The PDK used here is ASAP7 with modified .lib files: the timing, capacitance and power values were changed, while the .lef, .gds and wire RC files are unchanged. All results below are for the modified .lib, and differ from what the original PDK gives.

--- src/rtl/cache_port_arbiter.sv ---
// cache_port_arbiter: round-robin sharing of one cache request port between masters m0 and m1.
// Optional ARB_TIMEOUT_EN aborts a request the cache leaves unacknowledged for TIMEOUT_CYC cycles.
module cache_port_arbiter #(
   parameter int unsigned AW          = 16,
   parameter int unsigned DW          = 32,
   parameter int unsigned BW          = 4,
   parameter int unsigned TIMEOUT_CYC = 64
) (
   input  logic          clk,
   input  logic          reset,
   input  logic          m0_wr,
   input  logic          m0_rd,
   input  logic [AW-1:0] m0_addr,
   input  logic [DW-1:0] m0_wdata,
   input  logic [BW-1:0] m0_bval,
   output logic          m0_ack,
   output logic          m0_err,
   output logic [DW-1:0] m0_rdata,
   output logic          m0_busy,
   input  logic          m1_wr,
   input  logic          m1_rd,
   input  logic [AW-1:0] m1_addr,
   input  logic [DW-1:0] m1_wdata,
   input  logic [BW-1:0] m1_bval,
   output logic          m1_ack,
   output logic          m1_err,
   output logic [DW-1:0] m1_rdata,
   output logic          m1_busy,
   output logic          c_wr,
   output logic          c_rd,
   output logic [AW-1:0] c_addr,
   output logic [DW-1:0] c_wdata,
   output logic [BW-1:0] c_bval,
   input  logic          c_ack,
   input  logic [DW-1:0] c_rdata
);

   typedef enum logic [1:0] {IDLE, ISSUE, WAIT} state_t;

   state_t          state_q, state_d;
   logic            gnt_q, gnt_d, rr_q, rr_d;
   logic [1:0]      stb, wreq, cap, clr;
   logic [1:0]      valid_q, valid_d, op_q, ack_q, ack_d;
   logic [AW-1:0]   in_addr  [2];
   logic [DW-1:0]   in_wdata [2];
   logic [BW-1:0]   in_bval  [2];
   logic [AW-1:0]   addr_q   [2];
   logic [DW-1:0]   wdata_q  [2];
   logic [BW-1:0]   bval_q   [2];
   logic [DW-1:0]   rdata_q  [2];
   logic [DW-1:0]   rdata_d  [2];
   logic            c_wr_q, c_wr_d, c_rd_q, c_rd_d;
   logic [AW-1:0]   c_addr_q, c_addr_d;
   logic [DW-1:0]   c_wdata_q, c_wdata_d;
   logic [BW-1:0]   c_bval_q, c_bval_d;

`ifdef ARB_TIMEOUT_EN
   localparam int unsigned CW = ($clog2(TIMEOUT_CYC + 1) > 8) ? $clog2(TIMEOUT_CYC + 1) : 8;
   logic [CW-1:0]   cnt_q, cnt_d;
   logic [1:0]      err_q, err_d;
`endif

   assign stb      = {m1_wr | m1_rd, m0_wr | m0_rd};
   assign wreq     = {m1_wr, m0_wr};
   assign in_addr[0]  = m0_addr;
   assign in_addr[1]  = m1_addr;
   assign in_wdata[0] = m0_wdata;
   assign in_wdata[1] = m1_wdata;
   assign in_bval[0]  = m0_bval;
   assign in_bval[1]  = m1_bval;

   always_comb begin
      state_d   = state_q;
      gnt_d     = gnt_q;
      rr_d      = rr_q;
      c_wr_d    = 1'b0;
      c_rd_d    = 1'b0;
      c_addr_d  = c_addr_q;
      c_wdata_d = c_wdata_q;
      c_bval_d  = c_bval_q;
      ack_d     = '0;
      clr       = '0;
      for (int unsigned i = 0; i < 2; i++) rdata_d[i] = rdata_q[i];
`ifdef ARB_TIMEOUT_EN
      err_d     = '0;
      cnt_d     = cnt_q;
`endif
      unique case (state_q)
         IDLE: begin
            if (|valid_q) begin
               // both pending: the master not last served wins
               gnt_d     = (valid_q == 2'b11) ? ~rr_q : valid_q[1];
               rr_d      = gnt_d;
               c_addr_d  = addr_q[gnt_d];
               c_wdata_d = wdata_q[gnt_d];
               c_bval_d  = bval_q[gnt_d];
               c_wr_d    = op_q[gnt_d];
               c_rd_d    = ~op_q[gnt_d];
               state_d   = ISSUE;
`ifdef ARB_TIMEOUT_EN
               cnt_d     = '0;
`endif
            end
         end
         ISSUE, WAIT: begin
            state_d = WAIT;
            if (c_ack) begin
               ack_d[gnt_q] = 1'b1;
               clr[gnt_q]   = 1'b1;
               if (!op_q[gnt_q]) rdata_d[gnt_q] = c_rdata;
               state_d      = IDLE;
            end
`ifdef ARB_TIMEOUT_EN
            else if (cnt_q == CW'(TIMEOUT_CYC - 1)) begin
               ack_d[gnt_q] = 1'b1;
               err_d[gnt_q] = 1'b1;
               clr[gnt_q]   = 1'b1;
               state_d      = IDLE;
            end else begin
               cnt_d = cnt_q + 1'b1;
            end
`endif
         end
         default: state_d = IDLE;
      endcase
      // a strobe arriving on the completion edge refills the slot being freed
      for (int unsigned i = 0; i < 2; i++) begin
         cap[i]     = stb[i] & (~valid_q[i] | clr[i]);
         valid_d[i] = cap[i] | (valid_q[i] & ~clr[i]);
      end
   end

   always_ff @(posedge clk or negedge reset) begin
      if (!reset) begin
         state_q   <= IDLE;
         gnt_q     <= 1'b0;
         rr_q      <= 1'b1;
         valid_q   <= '0;
         op_q      <= '0;
         ack_q     <= '0;
         c_wr_q    <= 1'b0;
         c_rd_q    <= 1'b0;
         c_addr_q  <= '0;
         c_wdata_q <= '0;
         c_bval_q  <= '0;
         for (int unsigned i = 0; i < 2; i++) begin
            addr_q[i]  <= '0;
            wdata_q[i] <= '0;
            bval_q[i]  <= '0;
            rdata_q[i] <= '0;
         end
`ifdef ARB_TIMEOUT_EN
         cnt_q     <= '0;
         err_q     <= '0;
`endif
      end else begin
         state_q   <= state_d;
         gnt_q     <= gnt_d;
         rr_q      <= rr_d;
         valid_q   <= valid_d;
         ack_q     <= ack_d;
         c_wr_q    <= c_wr_d;
         c_rd_q    <= c_rd_d;
         c_addr_q  <= c_addr_d;
         c_wdata_q <= c_wdata_d;
         c_bval_q  <= c_bval_d;
         for (int unsigned i = 0; i < 2; i++) begin
            rdata_q[i] <= rdata_d[i];
            if (cap[i]) begin
               addr_q[i]  <= in_addr[i];
               wdata_q[i] <= in_wdata[i];
               bval_q[i]  <= in_bval[i];
               op_q[i]    <= wreq[i];
            end
         end
`ifdef ARB_TIMEOUT_EN
         cnt_q     <= cnt_d;
         err_q     <= err_d;
`endif
      end
   end

   assign c_wr     = c_wr_q;
   assign c_rd     = c_rd_q;
   assign c_addr   = c_addr_q;
   assign c_wdata  = c_wdata_q;
   assign c_bval   = c_bval_q;
   assign m0_ack   = ack_q[0];
   assign m1_ack   = ack_q[1];
   assign m0_rdata = rdata_q[0];
   assign m1_rdata = rdata_q[1];
   assign m0_busy  = valid_q[0];
   assign m1_busy  = valid_q[1];
`ifdef ARB_TIMEOUT_EN
   assign m0_err   = err_q[0];
   assign m1_err   = err_q[1];
`else
   assign m0_err   = 1'b0;
   assign m1_err   = 1'b0;
`endif

endmodule
--- config.mk ---
export PLATFORM = asap7
export DESIGN_NAME = cache_port_arbiter
export DESIGN_NICKNAME = d
export VERILOG_FILES = /design/src/rtl/cache_port_arbiter.sv
export SDC_FILE = /design/constraint.sdc
export NUM_CORES = 1
export LEC_CHECK = 0
export ABC_CLOCK_PERIOD_IN_PS = 290
export BUFFER_PORTS_ARGS = -buffer_cell BUFx2_ASAP7_75t_R
export CORE_MARGIN = 2.5
export CORE_UTILIZATION = 50
export CORNER = TC
export CTS_CLUSTER_SIZE = 28
export DETAILED_ROUTE_END_ITERATION = 10
export HOLD_SLACK_MARGIN = 12.0
export PLACE_DENSITY = 0.75
export RECOVER_POWER = 50
export SLEW_MARGIN = 15
export SYNTH_ARGS = -nofsm -noshare
export SYNTH_HDL_FRONTEND = slang
export SYNTH_SLANG_ARGS = --single-unit
export TC_NLDM_LIB_FILES = /design/modified/asap7sc7p5t_AO_RVT_TT_nldm_211120.lib /design/modified/asap7sc7p5t_INVBUF_RVT_TT_nldm_220122.lib /design/modified/asap7sc7p5t_OA_RVT_TT_nldm_211120.lib /design/modified/asap7sc7p5t_SIMPLE_RVT_TT_nldm_211120.lib /design/modified/asap7sc7p5t_SEQ_RVT_TT_nldm_220123.lib
--- constraint.sdc ---
# times in ps, capacitances in fF
create_clock -name clk -period 290 [get_ports clk]
set_input_delay 14.5 -clock clk [delete_from_list [all_inputs] [get_ports clk]]
set_output_delay 14.5 -clock clk [all_outputs]
set_load 0.5 [all_outputs]
--- asap7_excerpts/config.mk ---
# Excerpt of asap7/config.mk
# A value set with ?= is a default, which the design's own settings replace.
export DONT_USE_CELLS          = *x1p*_ASAP7* *xp*_ASAP7*
export DONT_USE_CELLS          += SDF* ICG*
export PLACE_DENSITY ?= 0.60
export MIN_ROUTING_LAYER       ?= M2
export MIN_CLK_ROUTING_LAYER   ?= M4
export MAX_ROUTING_LAYER       ?= M7
--- asap7_excerpts/tech.lef ---
# Excerpt of asap7/lef/asap7_tech_1x_201209.lef
LAYER M2
  TYPE ROUTING ;
  DIRECTION HORIZONTAL ;
  WIDTH 0.018 ;
  PITCH 0.045 0.036 ;
END M2
LAYER M3
  TYPE ROUTING ;
  DIRECTION VERTICAL ;
  PITCH 0.036 ;
  WIDTH 0.018 ;
END M3
LAYER M4
  TYPE ROUTING ;
  DIRECTION HORIZONTAL ;
  PITCH 0.048 ;
  WIDTH 0.024 ;
END M4
LAYER M5
  TYPE ROUTING ;
  DIRECTION VERTICAL ;
  PITCH 0.048 ;
  WIDTH 0.024 ;
END M5
LAYER M6
  TYPE ROUTING ;
  DIRECTION HORIZONTAL ;
  PITCH 0.064 ;
  WIDTH 0.032 ;
END M6
LAYER M7
  TYPE ROUTING ;
  DIRECTION VERTICAL ;
  PITCH 0.064 ;
  WIDTH 0.032 ;
  TYPE ROUTING ;
  DIRECTION VERTICAL ;
END M7
# Excerpt of asap7/lef/asap7sc7p5t_28_R_1x_220121a.lef
SITE asap7sc7p5t
  CLASS CORE ;
  SIZE 0.054 BY 0.270 ;
END asap7sc7p5t
--- asap7_excerpts/setRC.tcl ---
# Excerpt of asap7/setRC.tcl
# Resistance in kohm and capacitance in fF, per um of wire. Final timing uses extracted values instead.
set_layer_rc -layer M2 -resistance 4.62311E-02 -capacitance 1.84542E-01
set_layer_rc -layer M3 -resistance 3.63251E-02 -capacitance 1.53955E-01
set_layer_rc -layer M4 -resistance 2.03083E-02 -capacitance 1.89434E-01
set_layer_rc -layer M5 -resistance 1.93005E-02 -capacitance 1.71593E-01
set_layer_rc -layer M6 -resistance 1.18619E-02 -capacitance 1.76146E-01
set_layer_rc -layer M7 -resistance 1.25311E-02 -capacitance 1.47030E-01
set_wire_rc -signal -resistance 3.23151E-02 -capacitance 1.73323E-01
set_wire_rc -clock -resistance 5.13971E-02 -capacitance 1.44549E-01
--- asap7_excerpts/modified/cells.lib ---
/* Modified .lib (not the original ASAP7 values) */
/* An excerpt, not the whole library; the values are the modified ones that the flow read. Cells:
   for some kinds of gate, the type with the most instances after synthesis (run 1). It also covers
   part of the worst setup path after layout (run 1). Some of that path's arcs have their delay
   table, with only the index points near the path's slews and loads. Of an arc's conditions, only
   those that set its delay on the path are kept. Further tables are examples, with their first few
   index points only. All files have the units and conditions of the first. Other cells, attributes
   and tables are omitted. */
/* /design/modified/asap7sc7p5t_AO_RVT_TT_nldm_211120.lib (modified) */
library (asap7sc7p5t_AO_RVT_TT_nldm_211120) {
  delay_model : table_lookup;
  capacitive_load_unit (1,ff);
  leakage_power_unit : "1pW";
  time_unit : "1ps";
  voltage_unit : "1V";
  nom_voltage : 0.7;
  lu_table_template (delay_template_7x7_x1) {
    variable_1 : input_net_transition;
    variable_2 : total_output_net_capacitance;
  }
  power_lut_template (power_template_7x7_x1) {
    variable_1 : input_transition_time;
    variable_2 : total_output_net_capacitance;
  }
  cell (AO21x1_ASAP7_75t_R) {
    area : 0.08748;
    leakage_power () {
      value : 107.986;
    }
    pin (Y) {
      direction : output;
      function : "(A1 * A2) + (B)";
      max_capacitance : 46.08;
      internal_power () {
        related_pin : "B";
        when : "(!A1 * !A2)";
        rise_power (power_template_7x7_x1) {
          index_1 ("5, 10");
          index_2 ("0.72, 1.44");
          values ( \
            "0.111179, 0.115639", \
            "0.106603, 0.110811" \
          );
        }
      }
    }
    pin (A1) {
      direction : input;
      capacitance : 0.611627;
    }
    pin (A2) {
      direction : input;
      capacitance : 0.627022;
    }
    pin (B) {
      direction : input;
      capacitance : 0.627811;
    }
  }
  cell (AOI211x1_ASAP7_75t_R) {
    area : 0.17496;
    pin (Y) {
      direction : output;
      function : "(!A1 * !B * !C) + (!A2 * !B * !C)";
      max_capacitance : 46.08;
      timing () {
        related_pin : "C";
        timing_sense : negative_unate;
        timing_type : combinational;
        when : "(!A1 * A2 * !B)";
        cell_rise (delay_template_7x7_x1) {
          index_1 ("40, 80");
          index_2 ("0.72, 1.44");
          values ( \
            "23.6791, 30.1165", \
            "30.3096, 38.3701" \
          );
        }
      }
    }
    pin (A1) {
      direction : input;
      capacitance : 0.903487;
    }
    pin (A2) {
      direction : input;
      capacitance : 0.995564;
    }
    pin (B) {
      direction : input;
      capacitance : 0.968739;
    }
    pin (C) {
      direction : input;
      capacitance : 1.06061;
    }
  }
}
/* /design/modified/asap7sc7p5t_INVBUF_RVT_TT_nldm_220122.lib (modified) */
library (asap7sc7p5t_INVBUF_RVT_TT_nldm_211120) {
  lu_table_template (delay_template_7x7_x1) {
    variable_1 : input_net_transition;
    variable_2 : total_output_net_capacitance;
  }
  cell (BUFx10_ASAP7_75t_R) {
    area : 0.20412;
    pin (Y) {
      direction : output;
      function : "A";
      max_capacitance : 368.64;
      timing () {
        related_pin : "A";
        timing_sense : positive_unate;
        timing_type : combinational;
        cell_fall (delay_template_7x7_x1) {
          index_1 ("20, 40, 80");
          index_2 ("23.04, 46.08");
          values ( \
            "38.1741, 47.4254", \
            "45.8272, 55.038", \
            "58.0106, 67.4137" \
          );
        }
      }
    }
    pin (A) {
      direction : input;
      capacitance : 0.917274;
    }
  }
  cell (BUFx2_ASAP7_75t_R) {
    area : 0.0729;
    leakage_power () {
      value : 94.1339;
    }
    pin (Y) {
      direction : output;
      function : "A";
      max_capacitance : 92.16;
    }
    pin (A) {
      direction : input;
      capacitance : 0.406052;
    }
  }
  cell (INVx1_ASAP7_75t_R) {
    area : 0.04374;
    leakage_power () {
      value : 39.3923;
    }
    pin (Y) {
      direction : output;
      function : "!A";
      max_capacitance : 46.08;
      timing () {
        related_pin : "A";
        timing_sense : negative_unate;
        timing_type : combinational;
        cell_rise (delay_template_7x7_x1) {
          index_1 ("5, 10, 20");
          index_2 ("0.72, 1.44");
          values ( \
            "7.80508, 11.1206", \
            "9.83028, 13.126", \
            "13.1003, 17.2535" \
          );
        }
      }
    }
    pin (A) {
      direction : input;
      capacitance : 0.471145;
    }
  }
}
/* /design/modified/asap7sc7p5t_OA_RVT_TT_nldm_211120.lib (modified) */
library (asap7sc7p5t_OA_RVT_TT_nldm_211120) {
  lu_table_template (delay_template_7x7_x1) {
    variable_1 : input_net_transition;
    variable_2 : total_output_net_capacitance;
  }
  power_lut_template (power_template_7x7_x1) {
    variable_1 : input_transition_time;
    variable_2 : total_output_net_capacitance;
  }
  cell (OA21x2_ASAP7_75t_R) {
    area : 0.10206;
    leakage_power () {
      value : 165.374;
    }
    pin (Y) {
      direction : output;
      function : "(A1 * B) + (A2 * B)";
      max_capacitance : 92.16;
      timing () {
        related_pin : "A1";
        timing_sense : positive_unate;
        timing_type : combinational;
        cell_rise (delay_template_7x7_x1) {
          index_1 ("5, 10, 20");
          index_2 ("1.44, 2.88, 5.76");
          values ( \
            "18.7211, 21.9943, 27.6755", \
            "20.0709, 23.3419, 29.0161", \
            "23.009, 26.2303, 31.9145" \
          );
        }
      }
      internal_power () {
        related_pin : "B";
        when : "(!A1 * A2)";
        rise_power (power_template_7x7_x1) {
          index_1 ("5, 10");
          index_2 ("1.44, 2.88");
          values ( \
            "0.14932, 0.156536", \
            "0.146137, 0.153135" \
          );
        }
      }
    }
    pin (A1) {
      direction : input;
      capacitance : 0.521403;
    }
    pin (A2) {
      direction : input;
      capacitance : 0.549798;
    }
    pin (B) {
      direction : input;
      capacitance : 0.538295;
    }
  }
}
/* /design/modified/asap7sc7p5t_SIMPLE_RVT_TT_nldm_211120.lib (modified) */
library (asap7sc7p5t_SIMPLE_RVT_TT_nldm_211120) {
  lu_table_template (delay_template_7x7_x1) {
    variable_1 : input_net_transition;
    variable_2 : total_output_net_capacitance;
  }
  cell (AND3x1_ASAP7_75t_R) {
    area : 0.08748;
    leakage_power () {
      value : 106.806;
    }
    pin (Y) {
      direction : output;
      function : "(A * B * C)";
      max_capacitance : 46.08;
      timing () {
        related_pin : "A";
        timing_sense : positive_unate;
        timing_type : combinational;
        cell_rise (delay_template_7x7_x1) {
          index_1 ("5, 10, 20");
          index_2 ("0.72, 1.44");
          values ( \
            "14.8942, 17.4662", \
            "15.7753, 18.3795", \
            "17.7243, 20.2536" \
          );
        }
      }
    }
    pin (A) {
      direction : input;
      capacitance : 0.518984;
    }
    pin (B) {
      direction : input;
      capacitance : 0.486653;
    }
    pin (C) {
      direction : input;
      capacitance : 0.486015;
    }
  }
  cell (NAND2x1_ASAP7_75t_R) {
    area : 0.08748;
    leakage_power () {
      value : 60.2154;
    }
    pin (Y) {
      direction : output;
      function : "(!A) + (!B)";
      max_capacitance : 46.08;
    }
    pin (A) {
      direction : input;
      capacitance : 0.732735;
    }
    pin (B) {
      direction : input;
      capacitance : 0.732845;
    }
  }
  cell (NAND2x2_ASAP7_75t_R) {
    area : 0.1458;
    pin (Y) {
      direction : output;
      function : "(!A) + (!B)";
      max_capacitance : 92.16;
      timing () {
        related_pin : "A";
        timing_sense : negative_unate;
        timing_type : combinational;
        cell_fall (delay_template_7x7_x1) {
          index_1 ("5, 10, 20");
          index_2 ("1.44, 2.88");
          values ( \
            "4.91189, 6.30788", \
            "5.78096, 7.19195", \
            "6.94584, 8.60264" \
          );
        }
      }
    }
    pin (A) {
      direction : input;
      capacitance : 1.42232;
    }
    pin (B) {
      direction : input;
      capacitance : 1.50924;
    }
  }
  cell (NOR2x1_ASAP7_75t_R) {
    area : 0.08748;
    leakage_power () {
      value : 67.2915;
    }
    pin (Y) {
      direction : output;
      function : "(!A * !B)";
      max_capacitance : 46.08;
      timing () {
        related_pin : "A";
        timing_sense : negative_unate;
        timing_type : combinational;
        cell_rise (delay_template_7x7_x1) {
          index_1 ("5, 10, 20");
          index_2 ("0.72, 1.44, 2.88");
          values ( \
            "8.07165, 10.5117, 15.3186", \
            "9.37932, 11.8386, 16.6705", \
            "11.4555, 14.1921, 19.0499" \
          );
        }
      }
    }
    pin (A) {
      direction : input;
      capacitance : 0.75102;
    }
    pin (B) {
      direction : input;
      capacitance : 0.762885;
    }
  }
  cell (OR2x2_ASAP7_75t_R) {
    area : 0.08748;
    leakage_power () {
      value : 154.692;
    }
    pin (Y) {
      direction : output;
      function : "(A) + (B)";
      max_capacitance : 92.16;
      timing () {
        related_pin : "A";
        timing_sense : positive_unate;
        timing_type : combinational;
        cell_rise (delay_template_7x7_x1) {
          index_1 ("5, 10, 20");
          index_2 ("1.44, 2.88, 5.76");
          values ( \
            "23.3626, 27.6226, 35.2433", \
            "25.5903, 29.8704, 37.4945", \
            "29.8422, 34.0671, 41.6881" \
          );
        }
      }
    }
    pin (A) {
      direction : input;
      capacitance : 0.567523;
    }
    pin (B) {
      direction : input;
      capacitance : 0.583256;
    }
  }
  cell (TIEHIx1_ASAP7_75t_R) {
    area : 0.04374;
    leakage_power () {
      value : 0.73654;
    }
    pin (H) {
      direction : output;
      function : "1";
    }
  }
  cell (XNOR2x2_ASAP7_75t_R) {
    area : 0.16038;
    leakage_power () {
      value : 149.018;
    }
    pin (Y) {
      direction : output;
      function : "(A * B) + (!A * !B)";
      max_capacitance : 92.16;
      timing () {
        related_pin : "A";
        timing_sense : positive_unate;
        timing_type : combinational;
        when : "B";
        cell_rise (delay_template_7x7_x1) {
          index_1 ("5, 10");
          index_2 ("1.44, 2.88");
          values ( \
            "21.0035, 24.5481", \
            "22.1109, 25.655" \
          );
        }
      }
    }
    pin (A) {
      direction : input;
      capacitance : 0.797577;
    }
    pin (B) {
      direction : input;
      capacitance : 0.771085;
    }
  }
}
/* /design/modified/asap7sc7p5t_SEQ_RVT_TT_nldm_220123.lib (modified) */
library (asap7sc7p5t_SEQ_RVT_TT_nldm_220123) {
  lu_table_template (delay_template_7x7) {
    variable_1 : input_net_transition;
    variable_2 : total_output_net_capacitance;
  }
  power_lut_template (passive_power_template_7x1) {
    variable_1 : input_transition_time;
  }
  cell (DFFASRHQNx1_ASAP7_75t_R) {
    area : 0.37908;
    leakage_power () {
      value : 291.441;
    }
    pin (QN) {
      direction : output;
      function : "IQN";
      max_capacitance : 46.08;
      timing () {
        related_pin : "CLK";
        timing_sense : non_unate;
        timing_type : rising_edge;
        cell_rise (delay_template_7x7) {
          index_1 ("10, 20");
          index_2 ("1.44, 2.88");
          values ( \
            "73.9084, 84.7476", \
            "78.1917, 89.0193" \
          );
        }
      }
    }
    pin (CLK) {
      direction : input;
      capacitance : 0.476786;
      internal_power () {
        when : "(!D * !RESETN * !SETN * !QN)";
        rise_power (passive_power_template_7x1) {
          index_1 ("5, 10");
          values ( \
            "0.218951, 0.216569" \
          );
        }
      }
    }
    pin (D) {
      direction : input;
      capacitance : 0.578529;
    }
    pin (RESETN) {
      direction : input;
      capacitance : 0.761984;
    }
    pin (SETN) {
      direction : input;
      capacitance : 1.11183;
    }
    ff (IQN,IQNN) {
      clear : "!SETN";
      clocked_on : "CLK";
      next_state : "!D";
      preset : "!RESETN";
    }
  }
}
Results with the modified .lib:
The excerpt's cells in the synthesized netlist (run 1)
{ "synth_cell_usage": {"columns": ["cell_type", "n", "total_area_um2"], "rows": [
  ["DFFASRHQNx1", 232, 87.947],
  ["AO21x1", 187, 16.359],
  ["INVx1", 180, 7.873],
  ["OA21x2", 86, 8.777],
  ["NOR2x1", 86, 7.523],
  ["AND3x1", 54, 4.724],
  ["AOI211x1", 52, 9.098],
  ["NAND2x1", 34, 2.974],
  ["BUFx2", 33, 2.406],
  ["OR2x2", 2, 0.175],
  ["XNOR2x2", 1, 0.160],
  ["TIEHIx1", 1, 0.044],
  ["types not in the excerpt (15)", 64, 6.503],
  ["all cells", 1012, 154.563]
]} }

Cell delays on the worst setup path of the routed design (run 1)
Extracted parasitics: loads include the wires, and delays are computed at the effective capacitance, not at the whole load.
{ "layout_path_start": {"path_kind": "reg-to-reg", "launch_clock_arrival_ps": 97.8} }
{ "layout_path_arcs": {"columns": ["cell_type", "pins", "edges", "wire_delay_in_ps", "in_slew_ps", "load_fF", "arc_delay_ps"], "rows": [
  ["DFFASRHQNx1", "CLK->QN", "rise->rise", 0.0, 14.3, 2.35, 82.5],
  ["BUFx3", "A->Y", "rise->rise", 0.1, 44.3, 2.07, 29.9],
  ["NAND2x2", "A->Y", "rise->fall", 0.1, 12.7, 2.45, 7.1],
  ["AO21x2", "B->Y", "fall->fall", 0.1, 8.3, 5.27, 39.4],
  ["BUFx10", "A->Y", "fall->fall", 0.5, 28.7, 30.97, 36.8],
  ["AOI211x1", "C->Y", "fall->rise", 20.5, 71.6, 1.13, 33.3],
  ["AO21x1", "B->Y", "rise->rise", 0.2, 41.9, 0.81, 26.8]
]} }
{ "layout_path_end": {"t_arrival_ps": 375.2, "t_required_ps": 363.1, "setup_slack_ps": -12.1} }

Results with the modified .lib:
==> metrics, run 1 <==
switching share of power 0.390; vias per cell 6.59; # placed instances around 1600; Max VDD drop 0.00771 V; Reg2Reg Setup Slack -12 ps; period utilization 1.04; Pint between 2 and 3 mW; DRT M2 WL 1600 microns; Layout area overhead 58.9%; GPL Wtd Cong ~0.56; Bufs on Longest Clock Path 3; Unique masters post-synth 27; Mapped Cells 1012; Clock power frac 0.161; fmax roughly 3300 MHz; wire length per cell 2.33 microns; sequential share of power 0.338; IO Count 267; routed via count between 15000 and 20000; outcome complete, but fails checks; Die H about 23 microns; static leakage approximately 140 nW; Finished Layout Cells roughly 2300; register area share after synthesis 0.569; type of the worst setup path flop to flop; Max Cap Violations 0; failing checks slew limit, setup timing; Initial DRC Count between 300 and 400; Synth Register Bits 232; Core Rows 64; endpoints failing setup 31; Worst Path Arrival 375 ps; CTS clk-pin slew, worst paths ~14 ps; Final WS setup -12.1 ps; die area 510 sq um; Pwr per Cell Area 19100 nW/um^2; grt total ovfl 0; clk_skew 6.51 ps; Port Buffers 264; Synthesis Warnings 1; Routed Antenna Nets 0; Worst Hold Class input pin to flop; RSZ-0062 raised after global routing true; DP HPWL between 2000 and 3000 microns; fin nets ~2300; Net Sw Power 1.83 mW; Critical Path Sink Type flop; Num CTS Buffers 37; wire length on M3 2720 microns; Comb power frac 0.500; H-tree levels 2; area share of the largest cell type after synthesis 0.569; DR pass1 iterations 4; Total GRT Usage 0.102; top layer used by detailed routing M7; routed wl M4 around 890 microns; Initial Util 0.511; CTS root buf BUFx4; worst skew pair latency 99 ps; clock tree sinks between 200 and 250; Slew headroom -0.0569; fin crit period 302 ps; final slew viol count 66; pin count of the biggest net entering global routing 66; number of global-route vias before repair 12200; Die Wd 22.6 microns; CTS tree done; Synth area leader DFFASRHQNx1; Fin. Hold Viols 0; Worst Path Max Fanout 29; Avg Inst Size Synth 0.153 sq um; Synth area leaders DFFASRHQNx1 57%, AO21x1 11%, AOI211x1 5.9%; first-pass GRT wire length 6710 microns; number of remaining DRC errors 0; Worst Path Required 363 ps; fraction of layout cells with a size suffix above 1 0.519; Least-Margin Pin Slew 338 ps; total power 4.68 mW; ANT cells 0; synthesized area about 150 sq um; Core ar. 302 sq um; wirelength, routed 5450 microns; Critical Path Source Type flop
==> Yosys cell counts <==
master / number
AO21x2: 7
TIELOx1: 1
AOI211x1: 52
AO21x1: 187
AO32x1: 1
AND2x2: 5
BUFx2: 33
DFFASRHQNx1: 232
AO31x2: 1
OA211x2: 1
BUFx3: 31
BUFx4f: 4
NOR2x1: 86
OAI21x1: 1
OR2x2: 2
TIEHIx1: 1
XNOR2x2: 1
NOR2x2: 1
OR3x1: 2
XOR2x2: 1
NAND2x1: 34
OA21x2: 86
AOI21x1: 2
OR4x1: 1
BUFx6f: 5
AND3x1: 54
INVx1: 180
==> sequential cells by signal, summed over array words and instances (netlist names), 4 cells and up <==
register / flops
addr_q: 32
bval_q: 8
c_addr: 16
c_bval: 4
c_wdata: 32
m0_rdata: 32
m1_rdata: 32
wdata_q: 64
==> cells by family (layout without fill, tap and decap cells) <==
group                  after synthesis  after routing  synth area share
AO/OA/AOI/OAI                      338            339             0.231
other                                2            234          0.000566
flip-flops                         232            232             0.569
AND/OR/NAND/NOR                    185            185             0.105
XOR/XNOR                             2              2           0.00208
buffers and inverters              253           1219            0.0918
==> through the flow <==
stage          cell area [sq um]  utilization  TNS (ps)  hold slack (ps)  setup WS, ps
2_1_floorplan                165            -         0            -19.4          18.5
3_3_place_gp                 187        0.617         0             26.1          3.70
3_5_place_dp                 187        0.617     -21.8             26.6         -3.34
4_1_cts                      221        0.731         0            -57.7          1.54
5_1_grt                      246        0.812      -334             12.3         -13.3
6_report                     246        0.812      -128             16.9         -12.1
==> layer usage <==
metal	GRT usage	vias to the layer above
M4	0.0529	221
M3	0.202	1732
M7	0	-
M6	0	2
M5	0.0334	4
M1	-	5373
M2	0.213	8074
==> power groups by stage <==
stage	Combinational, mW	Sequential, mW	Clock (mW)
3_5_place_dp	2.10	1.57	0
5_1_grt	2.45	1.60	0.786
3_3_place_gp	2.06	1.57	0
6_report	2.34	1.58	0.755
2_1_floorplan	1.66	1.54	0
4_1_cts	2.17	1.56	0.746
==> final cells by class <==
cell class / instances / area [sq um]
flip-flops and latches: 232 / 87.9
repair buffers: 976 / 73.7
fillers: 1050 / 56.7
multi-input cells: 526 / 52.6
tie cells: 234 / 10.2
clock buffers: 59 / 9.03
inverters: 180 / 7.87
well taps: 128 / 3.73
clock inverters: 4 / 0.539
==> layout by cell type (no fill, tap or decap), drive strengths merged <==
master,count
OR2,2
AOI211,52
OA21,86
AND2,5
XOR2,1
BUF,1035
AO32,1
DFFASRHQN,232
AO21,195
NOR2,87
INV,183
OR4,1
AND3,54
TIEHI,232
TIELO,2
OAI21,1
NAND2,34
XNOR2,1
AO31,1
CKINVDC,1
OR3,2
AOI21,2
OA211,1
==> worst max-delay path: stages (launching register included) <==
cell         delay (ps)
DFFASRHQNx1          83
BUFx3                30
NAND2x2               7
AO21x2               39
BUFx10               37
AOI211x1             33
AO21x1               27
==> repair_timing <==
| item | CTS | global route |
|---|---|---|
| hold buffers | 335 | 325 |
| setup endpoints to repair | 55 | 166 |
| endpoints found under the hold margin | 406 | 110 |
| setup buffers | 2 | 7 |
| gates cloned | 0 | 1 |
| pin swaps | 0 | 17 |
==> final timing paths <==
| kind | from | endpoint | depth (start not counted) |
|---|---|---|---|
| worst max-delay path | state_q[0] | c_addr[1] | 6 |
| worst min-delay path | m1_wr | op_q[1] | 6 |
| worst max register to register | state_q[0] | c_addr[1] | 6 |
| worst min register to register | m1_rdata[10] | m1_rdata[10] | 2 |
| max in group asynchronous | reset | c_wdata[1] | 8 |
| min in group asynchronous | reset | m1_rdata[24] | 7 |
Note: power is estimated with default switching activity, not from simulation.
==> run 2: changes to the inputs <==
- CORE_UTILIZATION: 50 -> 25
- PLACE_DENSITY: 0.75 -> not set
- SKIP_CTS_REPAIR_TIMING: not set -> 1
Results with the modified .lib:
==> metrics, run 2 (synthesis gave the netlist of run 1 again) <==
Layout area overhead 45.6% (was 58.9%); routed via count 12600 (was 15400); grt total ovfl 0 (unchanged); vias per cell 6.10 (was 6.59); pin count of the biggest net entering global routing 96 (was 66); Final Util 0.370 (was 0.812); Worst Path Arrival 353 ps (was 375 ps); DRT M2 WL 1780 microns (was 1600 microns); wirelength, routed 4720 microns (was 5450 microns); Max VDD drop 0.00535 V (was 0.00771 V); wire length per cell 2.29 microns (was 2.33 microns); DP HPWL 3390 microns (was 2920 microns); clk_skew 7.66 ps (was 6.51 ps); fin crit period 289 ps (was 302 ps); Reg2Reg Depth 6 (unchanged); Clock power frac 0.159 (was 0.161); number of remaining DRC errors 0 (unchanged); Reg2Reg Setup Slack 1 ps (was -12 ps); Worst Path Max Fanout 18 (was 29); Initial DRC Count 237 (was 351); Routed Antenna Nets 0 (unchanged); clock tree sinks 232 (unchanged); endpoints failing setup 0 (was 31); hold depth 3 (was 6); outcome complete, but fails checks (unchanged); CP max stage delay 83 ps (about the same); Critical Path Source Type flop (unchanged); Port Buffers 264 (unchanged); static leakage 128 nW (was 142 nW); Max Cap Violations 0 (unchanged); Finished Layout Cells 2065 (was 2339); worst skew pair latency 91 ps (was 99 ps); fin nets 2014 (was 2330); sequential share of power 0.345 (was 0.338); Comb power frac 0.497 (was 0.500); IO Count 267 (unchanged); fraction of layout cells with a size suffix above 1 0.434 (was 0.519); H-tree levels 1 (was 2); Least-Margin Pin Slew 204 ps (was 338 ps); commonest non-fill, non-tap cell in the layout BUFx2 (unchanged); Slew headroom 0.363 (was -0.0569); Worst Hold Class input pin to flop (unchanged); fmax 3460 MHz (was 3310 MHz); first-pass GRT wire length 6400 microns (was 6710 microns); DR pass1 iterations 4 (unchanged); Largest register FFs 64 (unchanged); routed wl M4 652 microns (was 892 microns); CTS tree done (unchanged); period utilization 0.996 (was 1.04); type of the worst setup path flop to flop (unchanged); fillers 2719 (was 1050); Total GRT Usage 0.0574 (was 0.102); FF+latch area 87.9 sq um (unchanged); Pint 2.80 mW (was 2.86 mW); Multi-input gate area 52.4 sq um (was 52.6 sq um); Pwr per Cell Area 20100 nW/um^2 (was 19100 nW/um^2); Net Sw Power 1.73 mW (was 1.83 mW); Die H 29.9 microns (was 22.6 microns); Core ar. 609 sq um (was 302 sq um); Slowest cell on crit path DFFASRHQNx1 (unchanged); Worst Path Required 354 ps (was 363 ps); Bufs on Longest Clock Path 3 (unchanged); ANT cells 0 (unchanged); critical path cell sequence XNOR2x2 > OR4x1 > BUFx6f > BUFx12f > NAND2x1 > OA21x2 (was BUFx3 > NAND2x2 > AO21x2 > BUFx10 > AOI211x1 > AO21x1); die area 892 sq um (was 510 sq um); Critical Path Sink Type flop (unchanged); Core Rows 91 (was 64); number of global-route vias before repair 10100 (was 12200); Die Wd 29.9 microns (was 22.6 microns); CTS root buf BUFx8 (was BUFx4); total power 4.53 mW (was 4.68 mW); CTS clk-pin slew, worst paths 15 ps (was 14 ps); Largest Register wdata_q (unchanged); failing checks hold timing (was slew limit, setup timing); # placed instances 1679 (was 1606); switching share of power 0.382 (was 0.390); final slew viol count 0 (was 66); GPL Wtd Cong 0.544 (was 0.557); Initial Util 0.254 (was 0.511); RSZ-0062 raised after global routing true (unchanged); Fin. Hold Viols 105 (was 0); Min Hold Slack -43.9 ps (was 16.9 ps); Num CTS Buffers 19 (was 37); most frequent cells in the layout 616 x BUFx2, 232 x DFFASRHQNx1, 232 x TIEHIx1 (was 926 x BUFx2, 232 x DFFASRHQNx1, 232 x TIEHIx1); wire length on M3 2050 microns (was 2720 microns)
-- run 2: cell types whose count changed in the layout (fill, tap and decap cells not counted), moves of 2 or more --
cell | before | now
BUFx8 | 34 | 3
NAND2x1 | 32 | 34
BUFx6f | 20 | 23
BUFx12f | 2 | 4
BUFx10 | 9 | 5
BUFx2 | 926 | 616
CKINVDCx6p67 | 0 | 2
BUFx16f | 0 | 17
NAND2x2 | 2 | 0
BUFx3 | 37 | 32
BUFx4 | 6 | 2
-- run 2: worst max-delay path, delay by kind of cell, from the launching register on --
family                    cells  cell delay [ps]
DFF                           1               83
and+or+nand+nor               2               58
buffers and inverters         2               57
xor gates and xnor gates      1               39
AOI/OAI and AO/OA             1               20
-- run 2: per-stage QoR --
stage               cell area (sq um)  hold slack (ps)  worst slack (ps)  setup TNS (ps)
floorplan                         165            -19.4              18.5               0
CTS                               199            -70.9             -19.0           -35.2
finish                            225            -43.9              1.27               0
global placement                  190             29.7              2.48               0
global route                      225            -49.3             -3.82           -40.6
detailed placement                190             30.3              2.80               0
-- run 2: power by group through the flow --
stage	clock (mW)	combinational (mW)	sequential, mW
2_1_floorplan	0	1.66	1.54
3_3_place_gp	0	2.16	1.57
3_5_place_dp	0	2.18	1.58
4_1_cts	0.732	2.19	1.56
5_1_grt	0.762	2.39	1.59
6_report	0.719	2.25	1.56
-- run 2: final timing paths --
| kind | start | end |
|---|---|---|
| max | state_q[0] | m1_rdata[29] |
| min | m1_wdata[12] | wdata_q[12] |
| max reg2reg | state_q[0] | m1_rdata[29] |
| min reg2reg | m1_rdata[24] | m1_rdata[24] |
| max in group asynchronous | reset | addr_q[10] |
| min in group asynchronous | reset | m1_rdata[26] |
-- run 2: layout make-up --
type                            instances  area share
Clock buffer                           26      0.0315
Clock inverter                          7     0.00596
Inverter                              180      0.0350
Multi-Input combinational cell        525       0.233
Sequential cell                       232       0.391
Tap cell                              182      0.0236
Tie cell                              234      0.0455
Timing Repair Buffer                  679       0.235
-- run 2: routing by layer --
layer	global-route usage	vias up	part of all wire
M4	0.0345	141	0.14
M1	-	4727	-
M2	0.130	6876	0.38
M7	0	-	0
M3	0.100	855	0.43
M5	0.0190	0	0.050
M6	0	0	0
==> run 3: changes to the inputs <==
- ABC_CLOCK_PERIOD_IN_PS: 290 -> 230
- clock period: 290 -> 230 ps (I/O delays scaled with it)
Results with the modified .lib:
==> metrics, run 3 (synthesis gave the netlist of run 1 again) <==
Core Rows 91 (unchanged); GPL Wtd Cong 0.543 (was 0.544); most frequent cells in the layout 622 x BUFx2, 232 x DFFASRHQNx1, 232 x TIEHIx1 (was 616 x BUFx2, 232 x DFFASRHQNx1, 232 x TIEHIx1); Net Sw Power 2.33 mW (was 1.73 mW); RSZ-0062 raised after global routing true (unchanged); H-tree levels 1 (unchanged); fin crit period 301 ps (was 289 ps); Multi-input gate area 55.1 sq um (was 52.4 sq um); IO Count 267 (unchanged); endpoints failing setup 233 (was 0); Core ar. 609 sq um (unchanged); Total GRT Usage 0.0573 (was 0.0574); Fin. Hold Viols 110 (was 105); ANT cells 0 (unchanged); Critical Path Sink Type flop (unchanged); wirelength, routed 5010 microns (was 4720 microns); number of global-route vias before repair 10300 (was 10100); wire length per cell 2.37 microns (was 2.29 microns); worst skew pair latency 91 ps (about the same); grt total ovfl 0 (unchanged); Worst Path Max Fanout 6 (was 18); Initial DRC Count 242 (was 237); failing checks hold timing, setup timing (was hold timing); clk_skew 7.61 ps (was 7.66 ps); type of the worst setup path flop to flop (unchanged); CTS tree done (unchanged); CTS clk-pin slew, worst paths 16 ps (was 15 ps); Layout area overhead 53.3% (was 45.6%); Routed Antenna Nets 0 (unchanged); outcome complete, but fails checks (unchanged); Die H 29.9 microns (unchanged); Num CTS Buffers 19 (unchanged); total power 6.11 mW (was 4.53 mW); routed via count 13100 (was 12600); Port Buffers 264 (unchanged); static leakage 143 nW (was 128 nW); Final Util 0.389 (was 0.370); r2r startpoint state_q[0] (unchanged); Worst Hold Class input pin to flop (unchanged); hold endpoint addr_q[10] (was wdata_q[12]); Top cell by count, worst path BUFx6f; first-pass GRT wire length 6410 microns (was 6400 microns); Worst Path Required 292 ps (was 354 ps); final slew viol count 0 (unchanged); FF+latch area 87.9 sq um (unchanged); Worst Path Arrival 363 ps (was 353 ps); hold depth 3 (unchanged); period utilization 1.31 (was 0.996); switching share of power 0.381 (was 0.382); reg2reg end m0_rdata[0] (was m1_rdata[29]); Reg2Reg Setup Slack -71 ps (was 1 ps); Final WS setup -70.6 ps (was 1.27 ps); Comb power frac 0.526 (was 0.497); DR pass1 iterations 4 (unchanged); Die Wd 29.9 microns (unchanged); Critical Path Source Type flop (unchanged); Least-Margin Pin Slew 172 ps (was 204 ps); Max VDD drop 0.00592 V (was 0.00535 V); CTS root buf BUFx8 (unchanged); Slew headroom 0.462 (was 0.363); Pwr per Cell Area 25800 nW/um^2 (was 20100 nW/um^2); Largest Register wdata_q (unchanged); Min Hold Slack -49.2 ps (was -43.9 ps); HP Start m1_addr[10] (was m1_wdata[12]); CP max stage delay 85 ps (was 83 ps); worst path bufs/invs 4 (was 2); Largest register FFs 64 (unchanged); sequential share of power 0.326 (was 0.345); clock tree sinks 232 (unchanged); Slowest cell on crit path DFFASRHQNx1 (unchanged); fmax 3330 MHz (was 3460 MHz); DP HPWL 3310 microns (was 3390 microns); Initial Util 0.254 (unchanged); die area 892 sq um (unchanged); vias per cell 6.17 (was 6.10); Top delay family on crit path buffers and inverters (was flip-flops); pin count of the biggest net entering global routing 54 (was 96); fraction of layout cells with a size suffix above 1 0.471 (was 0.434); Max Cap Violations 0 (unchanged); Pint 3.79 mW (was 2.80 mW); fin nets 2064 (was 2014); critical path cell sequence BUFx3 > XOR2x2 > BUFx6f > AND3x4 > BUFx6f > BUFx12f > NOR2x2 > AO21x1 (was XNOR2x2 > OR4x1 > BUFx6f > BUFx12f > NAND2x1 > OA21x2); Bufs on Longest Clock Path 3 (unchanged); commonest non-fill, non-tap cell in the layout BUFx2 (unchanged); number of remaining DRC errors 0 (unchanged); Clock power frac 0.148 (was 0.159); Reg2Reg Depth 8 (was 6); fillers 2644 (was 2719)
==> run 3: layer usage <==
| layer | global-route usage | wire length, microns | share of wire | vias to the layer above |
|---|---|---|---|---|
| M4 | 0.0320 | 661 | 0.13 | 169 |
| M7 | 0 | 0 | 0 | - |
| M3 | 0.100 | 2300 | 0.46 | 930 |
| M5 | 0.0220 | 253 | 0.050 | 2 |
| M1 | - | - | - | 4829 |
| M2 | 0.130 | 1800 | 0.36 | 7125 |
| M6 | 0 | 0 | 0 | 0 |
==> run 3: worst max-delay path by stage <==
stage / startpoint / end / slack, ps / cells past startpoint
CTS: valid_q[1] / m1_busy / -89 / 3
finish: state_q[0] / m0_rdata[0] / -71 / 8
global placement: state_q[1] / m1_rdata[5] / -53 / 5
detailed placement: state_q[1] / m1_rdata[8] / -56 / 5
floorplan: state_q[1] / m1_rdata[10] / -37 / 6
global route: state_q[0] / wdata_q[63] / -80 / 6
==> run 3: worst register-to-register path, delay by kind of cell (launching register included) <==
family / cells / stage delay [ps]
buffers and inverters: 4 / 104
AO/OA/AOI/OAI: 1 / 21
flip-flops: 1 / 85
XOR/XNOR: 1 / 31
AND/OR/NAND/NOR: 2 / 31
==> run 3: power by group through the flow <==
| stage | Sequential (mW) | Clock, mW | Combinational, mW |
|---|---|---|---|
| finish | 2.00 | 0.904 | 3.21 |
| CTS | 1.97 | 0.921 | 2.81 |
| global route | 2.03 | 0.964 | 3.40 |
| detailed placement | 1.98 | 0 | 2.79 |
| global placement | 1.98 | 0 | 2.77 |
| floorplan | 1.94 | 0 | 2.21 |
==> run 3: final cells by class <==
cell class,count,area share
sequential,232,0.371
clock inverter,7,0.00554
tie,234,0.0432
clock buffer,26,0.0294
tap,182,0.0224
timing repair buffer,728,0.263
inverter,180,0.0332
multi-input combinational,526,0.232
==> run 3: per-stage QoR <==
stage / hold slack [ps] / std cells / setup WS (ps) / setup TNS [ps] / cell area [sq um]
2_1_floorplan: -22.4 / 1244 / -36.7 / -6143 / 168
3_3_place_gp: 17.1 / 1687 / -52.5 / -9306 / 191
3_5_place_dp: 16.4 / 1687 / -56.0 / -10012 / 191
4_1_cts: -85.6 / 1720 / -88.8 / -11257 / 200
5_1_grt: -55.4 / 2115 / -80.0 / -14893 / 237
6_report: -49.2 / 2115 / -70.6 / -13168 / 237
